## src/rtl/kappa3_dbg_loader.sv

```systemverilog
// kappa3_dbg_loader: turns framed host bytes into timed debug-port sequences for kappa3_light_core.
module kappa3_dbg_loader #(
  parameter int SETTLE_CYCLES = 2,
  parameter int RUN_PULSE = 2
) (
  input  logic        clock,
  input  logic        reset,
  input  logic [7:0]  in_data,
  input  logic        in_valid,
  output logic        in_ready,
  output logic [7:0]  out_data,
  output logic        out_valid,
  input  logic        out_ready,
  input  logic        running,
  input  logic [31:0] dbg_pc_out,
  input  logic [31:0] dbg_reg_out,
  input  logic [31:0] dbg_mem_out,
  output logic [31:0] dbg_in,
  output logic [31:0] dbg_mem_addr,
  output logic [4:0]  dbg_reg_addr,
  output logic        dbg_pc_ld,
  output logic        dbg_reg_ld,
  output logic        dbg_mem_read,
  output logic        dbg_mem_write,
  output logic        run
);
  typedef enum logic [2:0] {IDLE, ARG, WAIT_HALT, SETUP, STROBE, SETTLE, RUNP, RESP} state_t;
  localparam logic [2:0] OP_WPC = 3'd1, OP_WMEM = 3'd2, OP_RMEM = 3'd3, OP_WREG = 3'd4,
                         OP_RREG = 3'd5, OP_RUN = 3'd6, OP_RPC = 3'd7;
  state_t state, nxt, go;
  logic [2:0] op, opx;
  logic [3:0] cnt, nargs;
  logic [63:0] sh, sh_nx;
  logic [31:0] rbuf, src;
  logic [1:0] rcnt;
  logic [7:0] tcnt;
  logic acc, known, is_read, settle_done, run_done;
  logic pc_ld_d, reg_ld_d, mem_read_d, mem_write_d;
  assign in_ready = state == IDLE || state == ARG;
  assign acc = in_valid && in_ready;
  assign known = in_data[7:3] == 5'd0 && in_data[2:0] != 3'd0;
  assign sh_nx = acc ? {sh[55:0], in_data} : sh;
  assign settle_done = state == SETTLE && tcnt == 8'(SETTLE_CYCLES - 1);
  assign run_done = state == RUNP && tcnt == 8'(RUN_PULSE - 1);
  assign out_data = rbuf[31:24];
  always_ff @(posedge clock) state <= reset ? IDLE : nxt;
  // With running low the halt wait is skipped so SETUP lands the cycle after the last byte.
  always_comb begin
    opx = state == IDLE ? in_data[2:0] : op;
    nargs = in_data[2:0] == OP_WMEM ? 4'd8 : in_data[2:0] == OP_WREG ? 4'd5 :
            in_data[2:0] == OP_RREG ? 4'd1 :
            (in_data[2:0] == OP_RUN || in_data[2:0] == OP_RPC) ? 4'd0 : 4'd4;
    go = running ? WAIT_HALT : opx == OP_RUN ? RUNP : SETUP;
    nxt = state;
    case (state)
      IDLE:      if (acc) nxt = !known ? RESP : nargs == 4'd0 ? go : ARG;
      ARG:       if (acc && cnt == 4'd1) nxt = go;
      WAIT_HALT: if (!running) nxt = go;
      SETUP:     nxt = STROBE;
      STROBE:    nxt = SETTLE;
      SETTLE:    if (settle_done) nxt = RESP;
      RUNP:      if (run_done) nxt = RESP;
      RESP:      if (out_ready && rcnt == 2'd0) nxt = IDLE;
    endcase
  end
  always_comb begin
    pc_ld_d = nxt == STROBE && op == OP_WPC;
    reg_ld_d = nxt == STROBE && op == OP_WREG;
    mem_read_d = nxt == STROBE && op == OP_RMEM;
    mem_write_d = nxt == STROBE && op == OP_WMEM;
    is_read = op == OP_RMEM || op == OP_RREG || op == OP_RPC;
    src = op == OP_RMEM ? dbg_mem_out : op == OP_RREG ? dbg_reg_out : dbg_pc_out;
  end
  always_ff @(posedge clock) begin
    if (reset) begin
      op <= 3'd0;
      cnt <= 4'd0;
      sh <= 64'd0;
      rbuf <= 32'd0;
      rcnt <= 2'd0;
      tcnt <= 8'd0;
      dbg_in <= 32'd0;
      dbg_mem_addr <= 32'd0;
      dbg_reg_addr <= 5'd0;
      dbg_pc_ld <= 1'b0;
      dbg_reg_ld <= 1'b0;
      dbg_mem_read <= 1'b0;
      dbg_mem_write <= 1'b0;
      run <= 1'b0;
      out_valid <= 1'b0;
    end else begin
      sh <= sh_nx;
      tcnt <= nxt == state ? tcnt + 8'd1 : 8'd0;
      if (state == IDLE && acc) begin
        op <= in_data[2:0];
        cnt <= nargs;
      end
      if (state == ARG && acc) cnt <= cnt - 4'd1;
      if (nxt == SETUP) begin
        if (opx == OP_WPC || opx == OP_WMEM || opx == OP_WREG) dbg_in <= sh_nx[31:0];
        if (opx == OP_WMEM) dbg_mem_addr <= sh_nx[63:32];
        if (opx == OP_RMEM) dbg_mem_addr <= sh_nx[31:0];
        if (opx == OP_WREG) dbg_reg_addr <= sh_nx[36:32];
        if (opx == OP_RREG) dbg_reg_addr <= sh_nx[4:0];
      end
      dbg_pc_ld <= pc_ld_d;
      dbg_reg_ld <= reg_ld_d;
      dbg_mem_read <= mem_read_d;
      dbg_mem_write <= mem_write_d;
      run <= nxt == RUNP;
      out_valid <= nxt == RESP;
      if (state == IDLE && acc && !known) begin
        rbuf <= {8'hEE, 24'd0};
        rcnt <= 2'd0;
      end else if (settle_done) begin
        rbuf <= is_read ? src : {8'hAA, 24'd0};
        rcnt <= is_read ? 2'd3 : 2'd0;
      end else if (run_done) begin
        rbuf <= {8'hAA, 24'd0};
        rcnt <= 2'd0;
      end else if (state == RESP && out_ready) begin
        rbuf <= rbuf << 8;
        rcnt <= rcnt - 2'd1;
      end
    end
  end
endmodule

```

## config.mk

```make
export PLATFORM = asap7
export DESIGN_NAME = kappa3_dbg_loader
export DESIGN_NICKNAME = d
export VERILOG_FILES = /design/src/rtl/kappa3_dbg_loader.sv
export SDC_FILE = /design/constraint.sdc
export NUM_CORES = 1
export LEC_CHECK = 0
export ABC_AREA = 0
export BUFFER_PORTS_ARGS = -buffer_cell BUFx2_ASAP7_75t_R
export CORE_ASPECT_RATIO = 0.9
export CORE_UTILIZATION = 62
export CORNER = TC
export CTS_CLUSTER_SIZE = 20
export DETAILED_ROUTE_END_ITERATION = 12
export PLACE_DENSITY = 0.87
export SLEW_MARGIN = 0
export SYNTH_ARGS = -nofsm -noshare
export SYNTH_HDL_FRONTEND = slang
export SYNTH_SLANG_ARGS = --single-unit
```

## constraint.sdc

```tcl
# times in ps, capacitances in fF
create_clock -name clock -period 620 [get_ports clock]
set_input_delay 93 -clock clock [delete_from_list [all_inputs] [get_ports clock]]
set_output_delay 93 -clock clock [all_outputs]
set_load 0.5 [all_outputs]
```

[Word level (Yosys, flattened, before mapping)]
Cells that the tools add are included.
Word-level totals
  bits of input ports: 109
  bits in registers: 191
  word-level logic and storage cells: 122
  output and inout port bits: 84
Cells by class
  reductions and logical operators: 36
  multiplexer cells: 34
  $add $sub $neg: 3
  equal/unequal tests: 31
  bitwise logic cells: 1
Operators with widths (count)
  two-way mux 32 bit: 9
  two-way mux 64 bit: 1
  == test 3 bit (second input constant): 17
  two-way mux 3 bit: 14
  == test 3 x 2 -> 1 bit (second input constant): 8
  one-hot mux 3 bit (8 select lines): 1
  logical AND 1 bit: 14
  two-way mux 4 bit: 3
  two-way mux 5 bit: 2
  == test 3 x 1 -> 1 bit (second input constant): 3
  adder 8 x 1 -> 8 bit (second input constant): 1
  == test 8 x 1 -> 1 bit (second input constant): 1
  two-way mux 2 bit: 4
  logical OR 1 bit: 6
  AND reduction 2 bit: 3
  nonzero test 2 bit: 3
  nonzero test 3 bit: 2
  logical NOT 5 bit: 1
  == test 4 x 1 -> 1 bit (second input constant): 1
  logical NOT 4 bit: 1
  nonzero test 4 bit: 1
  OR reduction 2 bit: 2
  subtractor 4 x 1 -> 4 bit (second input constant): 1
  == test 3 bit: 1
  5 further kinds: 5

[Depth between registers and ports, before layout]
Gate-level depths: netlist of run 1.
  word-level depth: 14
  mapped depth: 11
  depth with buffers taken out: 7

[Worst setup path before layout of run 1]
No wires, ideal clock.
  path kind: input port to flip-flop
  start point: in in_valid
  end point: reg dbg_mem_addr[26]
  stages on the path: 11
  path buffers: 4
  slack: 226.8 ps
  data arrival time: 373.1 ps
  library setup time: 20.1 ps
  required time: 599.9 ps
  cell sequence: BUFx3 AND4x2 BUFx4f OAI21x1 OAI21x1 AO21x1 OR5x1 BUFx6f BUFx12f NAND2x1 OA211x2
Between the ends
  word-level cells in the longest chain between the ends: 6
  elaborated cells on any way between the ends: 10
  those cells by class: eq/ne: 1; mux: 6; reduce/logical: 3
RTL lines
  start: declaration: line 9  | input logic in_valid,
  logical AND 1 bit *: line 40  | assign acc = in_valid && in_ready;
  logical AND 1 bit: line 57  | ARG: if (acc && cnt == 4'd1) nxt = go;
  two-way mux 3 bit: line 57
  one-hot mux 3 bit (8 select lines): line 55  | case (state)
  == test 3 x 2 -> 1 bit: line 99  | if (nxt == SETUP) begin
  AND reduction 2 bit (no line)
  end signal: assignment: line 101  | if (opx == OP_WMEM) dbg_mem_addr <= sh_nx[63:32];
  end signal: assignment: line 102  | if (opx == OP_RMEM) dbg_mem_addr <= sh_nx[31:0];
  end: declaration: line 19  | output logic [31:0] dbg_mem_addr,
Mark *: on every way between the ends. The rest lies on a longest branch, timed or not. The select of a mux whose other input is x is not followed.
A chain may end at the register's enable or synchronous reset.

[Worst setup path in the final report of run 1]
  start point: reg state[0]
  end point: reg dbg_mem_addr[12]
Between the ends
  word-level cells in the longest chain between the ends: 11
  elaborated cells on any way between the ends: 34
  those cells by class: eq/ne: 11; mux: 15; reduce/logical: 8
RTL lines
  start: declaration: line 30  | state_t state, nxt, go;
  start signal: assignment: line 46  | always_ff @(posedge clock) state <= reset ? IDLE : nxt;
  logical NOT 3 bit: line 39, 49, 55
  two-way mux 3 bit: line 49  | opx = state == IDLE ? in_data[2:0] : op;
  == test 3 bit: line 53  | go = running ? WAIT_HALT : opx == OP_RUN ? RUNP : SETUP;
  two-way mux 3 bit (2 in series): line 53
  two-way mux 3 bit (3 in series): line 56  | IDLE: if (acc) nxt = !known ? RESP : nargs == 4'd0 ? go : ARG;
  one-hot mux 3 bit (8 select lines): line 55
  == test 3 x 2 -> 1 bit: line 99
  AND reduction 2 bit (no line)
Parallel ways exist; a longest one is shown, timed or not. The select of a mux whose other input is x is not followed.

==> results of run 1 <==
## per-stage QoR
| stage | area, µm² | setup slack (ps) | utilization (%) | hold slack (ps) |
|---|---|---|---|---|
| after global routing | 171 | 115 | 68.9 | 36.2 |
| final | 171 | 110 | 68.9 | 41.3 |
| after CTS | 171 | 138 | 68.9 | 39.1 |
| after global placement | 164 | 135 | 66.2 | 68.2 |
| after detailed placement | 164 | 131 | 66.2 | 69.2 |
| after floorplan | 157 | 227 | - | 66.8 |
## cell usage after synthesis (all sizes together) (24+ instances only)
cell type and instances:
OA211 160, NOR2 60, OR3 66, DFFHQN 191
NAND2 145, AND2 63, AO21 106, BUF 141
INV 161, AND3 34, OR2 24, OA21 86
## path summary, 6_finish.rpt
path,from,depth (start not counted),to
worst min register to register,tcnt[2],2,tcnt[2]
worst min-delay path,in_data[6],2,sh[6]
worst max register to register,state[0],8,dbg_mem_addr[12]
worst max-delay path,state[0],8,dbg_mem_addr[12]
## report_power, final
part	switching (W)	total, W	internal, W
clock network	0.000153	0.000310	0.000157
registers	0.0000681	0.000576	0.000507
logic	0.000338	0.000664	0.000326
total	0.000559	0.00155	0.000991
## worst reg2reg max path, stage delays in order (launching register included)
cell and delay (ps):
DFFHQNx1 104, AND4x2 83, OA21x2 32, AO31x2 26, AOI211x1 22, OR5x1 54
BUFx3 55, NAND2x1 86, OA211x2 33
## area by class of cell
type                    instances  share of cell area, %
multi-input cells             826                   48.4
flip-flops and latches        191                   32.6
repair buffers                207                   9.04
inverters                     161                   4.14
clock buffers                  21                   2.51
well taps                     110                   1.88
clock inverters                11                   1.39
## state kept, by name, summed over array words and instances (netlist names), 2 cells and up
| name | flops |
|---|---|
| cnt | 4 |
| state | 3 |
| rcnt | 2 |
| dbg_reg_addr | 5 |
| tcnt | 8 |
| dbg_mem_addr | 32 |
| op | 3 |
| rbuf | 32 |
| dbg_in | 32 |
| sh | 64 |
## logic make-up after synthesis
| logic type | count (synthesis) |
|---|---|
| xor+xnor | 4 |
| flops | 191 |
| buf+inv | 302 |
| compound gates | 412 |
| simple gates | 410 |
## routing by layer
| metal | global-route usage [%] | vias to the layer above |
|---|---|---|
| M5 | 3.42 | 0 |
| M3 | 23.1 | 955 |
| M6 | 0 | 0 |
| M7 | 0 | - |
| M4 | 3.94 | 161 |
| M2 | 32.4 | 6107 |
| M1 | - | 4592 |
==> key figures, run 1 <==
Status
  • Run status: finished, final reports clean

Logic synthesis
  • Post-synthesis simple-gate area fraction: 23.4%
  • Cell Area, Synth: 157 µm²
  • Number of synthesized register bits: around 190
  • Synth cell types: 39
  • Largest family of logic cells by synthesized area: compound AO/OA/AOI/OAI gates
  • Async SR Flop Fraction: 0%
  • Primary FF master, synth: DFFHQNx1
  • Mean Syn Cell Area: 0.119 µm²
  • Compound-Gate Fraction of Synth Area: 28.9%
  • Post-Syn Instances: 1319
  • Synth Warn #: 1
  • Adder-Cell Fraction of Synth Area: 0%
  • Cell type with the largest total area after synthesis: DFFHQNx1
  • Main area contributors after synthesis: DFFHQNx1 36%, OA211x2 12%, NAND2x1 8.1%
  • Synthesized Nets: 1428
  • Register area share after synthesis: between 30 and 40%
  • Synth top area share: 35.6%
  • Post-synthesis xor/xnor area fraction: 0.419%

Layout
  • Most common cell after layout, fill and taps aside: BUFx2
  • Layout Cells excl Fill: 1527
  • ANT cells: 0
  • Area growth syn-to-layout: 8.98%
  • Most frequent cells in the layout: 193 x BUFx2, 191 x DFFHQNx1, 160 x OA211x2
  • Multi-input gate area: 82.6 µm²
  • Fill cells: 1282
  • Net count reported at finish: 1513
  • FF+latch area: 55.7 µm²
  • Share of cells above drive strength 1: 41.5%

Place
  • Routability cong.: 0.586
  • Cells after DPL: 1495
  • HPWL Detailed: roughly 2.5 mm
  • IO Port Bufs: 192

CTS
  • Num CTS Buffers: 17
  • H-tree depth: 4
  • CTS max path bufs: 2
  • CTS Root Cell: BUFx4
  • Hold buffers post-CTS: 0
  • Clk sinks: 191
  • Clock transition at path regs: 20 ps
  • CTS tree: built
  • Resized Gates After CTS: 0
  • Clock latency on the worst-skew pair: 89 ps
  • Setup Buffers After CTS: 0

Routing
  • Wire length on M3: around 1.5 mm
  • First drt pass iteration count: 6
  • Routed length on M2: 1.29 mm
  • Detail Route M4 WL: 464 µm
  • DRC viols: 0
  • Drt total wl: 3.42 mm
  • DRT antenna net count: 0
  • WL per Instance: around 2.2 µm
  • Vias: 11.8k
  • DRT iter0 DRCs: approximately 430
  • Highest metal used: M5
  • Via-to-Cell Ratio: 7.74

Worst setup path
  • Startpoint Class: register
  • Max stage delay on crit path: 104 ps
  • CP cell instances: AND4x2, OA21x2, AO31x2, AOI211x1, OR5x1, BUFx3, NAND2x1, OA211x2
  • Slowest cell on crit path: DFFHQNx1
  • Reg2reg setup slack: 110 ps
  • CP max FO: 64
  • Worst setup path class: reg2reg
  • Crit path buf inv count: 1
  • CP Capture Type: register
  • Required time worst endpoint: 691 ps
  • WP data arrival: just under 600 ps
  • Critical path's top delay family: simple AND/OR/NAND/NOR gates

STA
  • Fin. Hold Viols: 0
  • Max transition margin: 24.2%
  • Crit share post-route: 82.3%
  • Setup TNS: 0 ps
  • Final Skew: approximately 8.6 ps
  • Final setup viols: 0
  • Period minus WS final: 510 ps
  • RSZ-0062 raised after global routing: no
  • F_max: approximately 2000 MHz
  • Slew Limit Fails: 0
  • Slew @ Worst Pin: 243 ps

Min path
  • Hold Path Class: in2reg

Floorplan
  • Die ar.: 320 µm²
  • Die height: between 15 and 20 µm
  • CORE AREA: 248 µm²
  • Initial Util: 63.2%
  • Die X-Extent: about 19 µm
  • Io pins: 193
  • Site row count: 55

GRT
  • Remaining Overflow, GRT: 0
  • First-pass GRT wire length: around 5.3 mm
  • Pin count of the biggest net entering global routing: between 100 and 150
  • Gr usage total: 12.8%
  • Vias in the first global route: approximately 11k

Pwr
  • Static leakage: 160 nW
  • Total Power: 0.00155 W
  • Pwr/cell area: 9080 nW/µm²
  • Peak VDD IR: 3.97 mV

Run
  • Max-Cap Viols: 0
Power figures use the tool's default switching activity.
==> run 2, diff against run 1 <==
--- a/config.mk
+++ b/config.mk
@@ -8,11 +8,11 @@
 export ABC_AREA = 0
 export BUFFER_PORTS_ARGS = -buffer_cell BUFx2_ASAP7_75t_R
 export CORE_ASPECT_RATIO = 0.9
-export CORE_UTILIZATION = 62
+export CORE_UTILIZATION = 52
 export CORNER = TC
 export CTS_CLUSTER_SIZE = 20
 export DETAILED_ROUTE_END_ITERATION = 12
-export PLACE_DENSITY = 0.87
+export PLACE_DENSITY = 0.78
 export SLEW_MARGIN = 0
 export SYNTH_ARGS = -nofsm -noshare
 export SYNTH_HDL_FRONTEND = slang
==> constraint.sdc (replaced) <==
# times in ps, capacitances in fF
create_clock -name clock -period 436 [get_ports clock]
set_input_delay 65.4 -clock clock [delete_from_list [all_inputs] [get_ports clock]]
set_output_delay 65.4 -clock clock [all_outputs]
set_load 0.5 [all_outputs]
==> key figures, run 2 (same netlist as run 1, synthesis figures left out) <==
Floorplan
  • Io pins: 193 (unchanged)
  • Site row count: 60 (+9.1%)
  • Die ar.: 375 µm² (+17%)
  • Die X-Extent: 20.3 µm (+8.2%)
  • Die height: 18.5 µm (+8.1%)
  • Initial Util: 53.0% (-10 points)
  • CORE AREA: 296 µm² (+19%)

STA
  • Max transition margin: 6.79% (-17 points)
  • Slew Limit Fails: 0 (unchanged)
  • Setup TNS: 0 ps (unchanged)
  • Crit share post-route: 99.3% (+17 points)
  • Final setup viols: 0 (unchanged)
  • F_max: 2310 MHz (+18%)
  • Fin. Hold Viols: 0 (unchanged)
  • Final Skew: 8.21 ps (-0.374 ps)
  • Slew @ Worst Pin: 298 ps (+55.7 ps)
  • Period minus WS final: 433 ps (-77.7 ps)
  • Post-route setup slack: 3.24 ps (-106 ps)
  • RSZ-0062 raised after global routing: no

Run
  • Max-Cap Viols: 0 (unchanged)

CTS
  • Hold buffers post-CTS: 0 (unchanged)
  • H-tree depth: 4 (unchanged)
  • Resized Gates After CTS: 0 (unchanged)
  • Setup Buffers After CTS: 0 (unchanged)
  • Num CTS Buffers: 17 (unchanged)
  • Clk sinks: 191 (unchanged)
  • Clock transition at path regs: 20 ps (about the same)
  • CTS max path bufs: 2 (unchanged)
  • CTS tree: built
  • CTS Root Cell: BUFx4
  • Clock latency on the worst-skew pair: 88 ps (-2 ps)

Worst setup path
  • Critical path's top delay family: simple AND/OR/NAND/NOR gates
  • CP Capture Type: register
  • Required time worst endpoint: 502 ps (-189 ps)
  • CP cell instances: BUFx3, AND3x1, BUFx6f, AND2x2, AO21x1, OR2x2, AO21x1, AOI21x1
  • Critical path's most frequent cell: AO21x1
  • CP max FO: 106 (+66%)
  • Crit path buf inv count: 2 (+1)
  • Worst setup path class: reg2reg
  • Max stage delay on crit path: 75 ps (-29 ps)
  • Startpoint Class: register
  • Slowest cell on crit path: DFFHQNx1
  • WP data arrival: 499 ps (-82 ps)

Min path
  • Hold Path Class: in2reg

Pwr
  • Total Power: 0.00223 W (+44%)
  • Static leakage: 163 nW (+2.1%)
  • Pwr/cell area: 12900 nW/µm² (+42%)
  • Peak VDD IR: 5.35 mV (+35%)

Routing
  • DRT antenna net count: 0 (unchanged)
  • Via-to-Cell Ratio: 7.70 (-0.51%)
  • DRT iter0 DRCs: 502 (+16%)
  • Vias: 11.9k (+1.1%)
  • Drt total wl: 3.49 mm (+2.0%)
  • First drt pass iteration count: 5 (-1)
  • DRC viols: 0 (unchanged)
  • WL per Instance: 2.25 µm (+0.38%)

GRT
  • Vias in the first global route: 10.6k (-2.1%)
  • Gr usage total: 11.0% (-1.8 points)
  • First-pass GRT wire length: 5.36 mm (+1.5%)
  • Remaining Overflow, GRT: 0 (unchanged)
  • Pin count of the biggest net entering global routing: 107 (unchanged)

Layout
  • Share of cells above drive strength 1: 42.1% (+0.57 points)
  • Fill cells: 1569 (+22%)
  • Most common cell after layout, fill and taps aside: BUFx2
  • Most frequent cells in the layout: 192 x BUFx2, 191 x DFFHQNx1, 160 x OA211x2
  • Max FFs per register: 64 (unchanged)
  • ANT cells: 0 (unchanged)
  • Net count reported at finish: 1527 (+0.93%)
  • Most flops, register: sh
  • Area growth syn-to-layout: 10.4%

Place
  • IO Port Bufs: 192 (unchanged)
  • Routability cong.: 0.578 (-1.3%)
  • Dpl ws: 26.4 ps (-104 ps)
  • HPWL Detailed: 2.54 mm (+3.4%)

Status
  • Run status: finished, final reports clean
-- run 2: cell types whose count changed in the layout (fill, tap and decap cells not counted), sizes merged --
cell / previous run / this run
BUF: 228 / 243
CKINVDC: 5 / 6
INV: 167 / 165
-- run 2: final cells by class --
type	instances	area (µm²)	area share [%]
Tap cell	120	3.50	2.03
Clock buffer	22	4.53	2.62
Clock inverter	10	2.42	1.40
Sequential cell	191	55.7	32.2
Multi-Input combinational cell	826	82.6	47.8
Timing Repair Buffer	221	17.0	9.84
Inverter	161	7.07	4.09
-- run 2: power by group --
group / switching [W] / total (W) / internal [W]
Combinational: 0.000493 / 0.000972 / 0.000479
Clock: 0.000217 / 0.000451 / 0.000233
Sequential: 0.0000895 / 0.000811 / 0.000721
Total: 0.000800 / 0.00223 / 0.00143
-- run 2: worst register-to-register path: cells and delay by family, from the launching register on --
| family | cells | stage delay, ps |
|---|---|---|
| AO/OA/AOI/OAI | 3 | 68 |
| buffers and inverters | 2 | 67 |
| flip-flops | 1 | 75 |
| AND/OR/NAND/NOR | 3 | 203 |
-- run 2: worst paths after layout --
kind                     end  startpoint  slack (ps)  cells after the start
min reg2reg          tcnt[2]     tcnt[2]          69                      2
max          dbg_mem_addr[0]    state[1]           3                      8
max reg2reg  dbg_mem_addr[0]    state[1]           3                      8
min                    sh[5]  in_data[5]          15                      2
-- run 2: routing by layer --
metal | routed length, µm | up-vias | global-route usage (%)
M7 | 0 | - | 0
M6 | 0 | 0 | 0
M5 | 201 | 2 | 4.00
M4 | 411 | 167 | 2.80
M3 | 1460 | 842 | 18.3
M2 | 1410 | 6310 | 29.3
M1 | - | 4619 | -
-- run 2: metrics by stage --
| stage | std cells | util, % | area (µm²) | hold WS, ps |
|---|---|---|---|---|
| after global routing | 1551 | 58.4 | 173 | 11.1 |
| after detailed placement | 1519 | 56.1 | 166 | 68.7 |
| after CTS | 1551 | 58.4 | 173 | 13.3 |
| after global placement | 1519 | 56.1 | 166 | 68.1 |
| final | 1551 | 58.4 | 173 | 15.4 |
| after floorplan | 1319 | - | 157 | 66.8 |
==> run 3, diff against run 2 <==
--- a/config.mk
+++ b/config.mk
@@ -7,7 +7,7 @@
 export LEC_CHECK = 0
 export ABC_AREA = 0
 export BUFFER_PORTS_ARGS = -buffer_cell BUFx2_ASAP7_75t_R
-export CORE_ASPECT_RATIO = 0.9
+export CORE_ASPECT_RATIO = 1.5
 export CORE_UTILIZATION = 52
 export CORNER = TC
 export CTS_CLUSTER_SIZE = 20
==> key figures, run 3 (same netlist as run 1, synthesis figures left out) <==
STA
  • Slew Limit Fails: 0 (unchanged)
  • Setup TNS: 0 ps (unchanged)
  • Final Skew: 5.85 ps (-2.36 ps)
  • Slew @ Worst Pin: 176 ps (-123 ps)
  • Crit share post-route: 97.2% (-2.1 points)
  • Fin. Hold Viols: 0 (unchanged)
  • Final setup viols: 0 (unchanged)
  • F_max: 2360 MHz (+2.1%)
  • Post-route setup slack: 12.2 ps (+8.95 ps)
  • Max transition margin: 45.1% (+38 points)
  • Period minus WS final: 424 ps (-8.95 ps)
  • RSZ-0062 raised after global routing: no

GRT
  • Pin count of the biggest net entering global routing: 107 (unchanged)
  • Gr usage total: 11.2% (+0.19 points)
  • First-pass GRT wire length: 5.37 mm (+0.24%)
  • Remaining Overflow, GRT: 0 (unchanged)
  • Vias in the first global route: 10.7k (+0.49%)

Worst setup path
  • CP Capture Type: register
  • WP data arrival: 490 ps (-8 ps)
  • CP max FO: 42 (-60%)
  • Worst setup path class: reg2reg
  • Required time worst endpoint: 503 ps (about the same)
  • Startpoint Class: register

Floorplan
  • Site row count: 78 (+30%)
  • CORE AREA: 297 µm² (+0.38%)
  • Die ar.: 376 µm² (+0.35%)
  • Die X-Extent: 16.2 µm (-20%)
  • Initial Util: 52.8% (-0.20 points)
  • Io pins: 193 (unchanged)
  • Die height: 23.3 µm (+26%)

Status
  • Run status: finished, final reports clean

Routing
  • DRT iter0 DRCs: 313 (-38%)
  • Drt total wl: 3.49 mm (unchanged)
  • Via-to-Cell Ratio: 7.19 (-6.5%)
  • First drt pass iteration count: 4 (-1)
  • Vias: 11.4k (-4.8%)
  • DRC viols: 0 (unchanged)
  • DRT antenna net count: 0 (unchanged)
  • WL per Instance: 2.21 µm (-1.8%)

Pwr
  • Clock power share: 19.0% (-1.2 points)
  • Switching share of power: 34.9% (-0.94 points)
  • Internal: 0.00142 W (-0.83%)
  • Peak VDD IR: 4.04 mV (-24%)
  • Combinational share of power: 43.8% (+0.3 points)
  • Seq pwr share: 37.2% (+0.9 points)
  • Switch Pwr: 0.000761 W (-4.8%)
  • Static leakage: 162 nW (-0.81%)
  • Pwr/cell area: 12700 nW/µm² (-1.7%)

Layout
  • Area growth syn-to-layout: 9.67%
  • Most frequent cells in the layout: 194 x BUFx2, 190 x DFFHQNx1, 160 x OA211x2
  • Fill cells: 1543 (-1.7%)
  • Post-layout instance area: 172 µm² (-0.62%)
  • Fin util: 57.9% (-0.58 points)
  • Most flops, register: sh
  • ANT cells: 0 (unchanged)
  • Share of cells above drive strength 1: 41.9% (-0.21 points)
  • FF+latch area: 55.7 µm² (about the same)
  • Most common cell after layout, fill and taps aside: BUFx2
  • Net count reported at finish: 1523 (-0.26%)
  • Max FFs per register: 64 (unchanged)
  • Multi-input gate area: 82.6 µm² (unchanged)

Place
  • Placed Area: 167 µm² (+0.46%)
  • IO Port Bufs: 192 (unchanged)
  • Dpl ws: 16.8 ps (-9.59 ps)
  • HPWL Detailed: 2.64 mm (+4.0%)
  • Routability cong.: 0.594 (+2.7%)

CTS
  • Clock transition at path regs: 17 ps (-3 ps)
  • Setup Buffers After CTS: 0 (unchanged)
  • CTS max path bufs: 2 (unchanged)
  • Clock latency on the worst-skew pair: 88 ps (about the same)
  • H-tree depth: 4 (unchanged)
  • Clk sinks: 191 (unchanged)
  • CTS Root Cell: BUFx4
  • CTS tree: built
  • Num CTS Buffers: 17 (unchanged)

Run
  • Max-Cap Viols: 0 (unchanged)

Min path
  • Hold Path Class: in2reg
-- run 3: worst max-delay path, stage by stage, from the launching register on --
cell	delay, ps
DFFHQNx1	73
BUFx3	38
INVx2	21
AND5x2	43
AO221x1	35
AOI211x1	25
OR5x1	64
BUFx6f	37
AO21x1	36
AOI21x1	12
-- run 3: layer usage --
layer / up-vias / share of wire (%) / routed length [µm] / track usage (%)
M1: 4608 / - / - / -
M2: 6044 / 32 / 1120 / 20.6
M3: 595 / 56 / 1940 / 25.7
M4: 120 / 8.4 / 291 / 3.95
M5: 0 / 3.8 / 131 / 3.61
M6: 0 / 0 / 0 / 0
M7: - / 0 / 0 / 0
-- run 3: final cells by class --
cell class / count / area share, %
well taps: 156 / 2.65
inverters: 161 / 4.12
flip-flops and latches: 191 / 32.4
multi-input cells: 826 / 48.1
repair buffers: 217 / 9.73
clock buffers: 27 / 2.88
clock inverters: 2 / 0.102
-- run 3: path summary, 6_finish.rpt --
kind | start | to | slack [ps] | depth (start not counted)
max | state[2] | dbg_mem_addr[5] | 12 | 9
min | in_data[5] | sh[5] | 16 | 2
max reg2reg | state[2] | dbg_mem_addr[5] | 12 | 9
min reg2reg | tcnt[2] | tcnt[2] | 69 | 2
-- run 3: timing repair --
| item | in CTS | in global routing |
|---|---|---|
| hold buffers | 0 | 0 |
| gates resized for setup | 0 | 1 |
| endpoints found under the setup margin | 0 | 2 |
-- run 3: metrics by stage --
| step | power (W) | hold WS [ps] | cells |
|---|---|---|---|
| after global placement | 0.00177 | 68.0 | 1551 |
| final | 0.00218 | 16.5 | 1580 |
| after global routing | 0.00225 | 11.2 | 1580 |
| after floorplan | 0.00165 | 66.8 | 1319 |
| after CTS | 0.00218 | 13.8 | 1580 |
| after detailed placement | 0.00178 | 68.7 | 1551 |
-- run 3: power by group through the flow --
stage	Combinational, W	Clock (W)	Sequential (W)
5_1_grt	0.00100	0.000432	0.000818
2_1_floorplan	0.000837	0	0.000815
3_5_place_dp	0.000953	0	0.000831
3_3_place_gp	0.000944	0	0.000831
6_report	0.000957	0.000414	0.000812
4_1_cts	0.000956	0.000415	0.000813
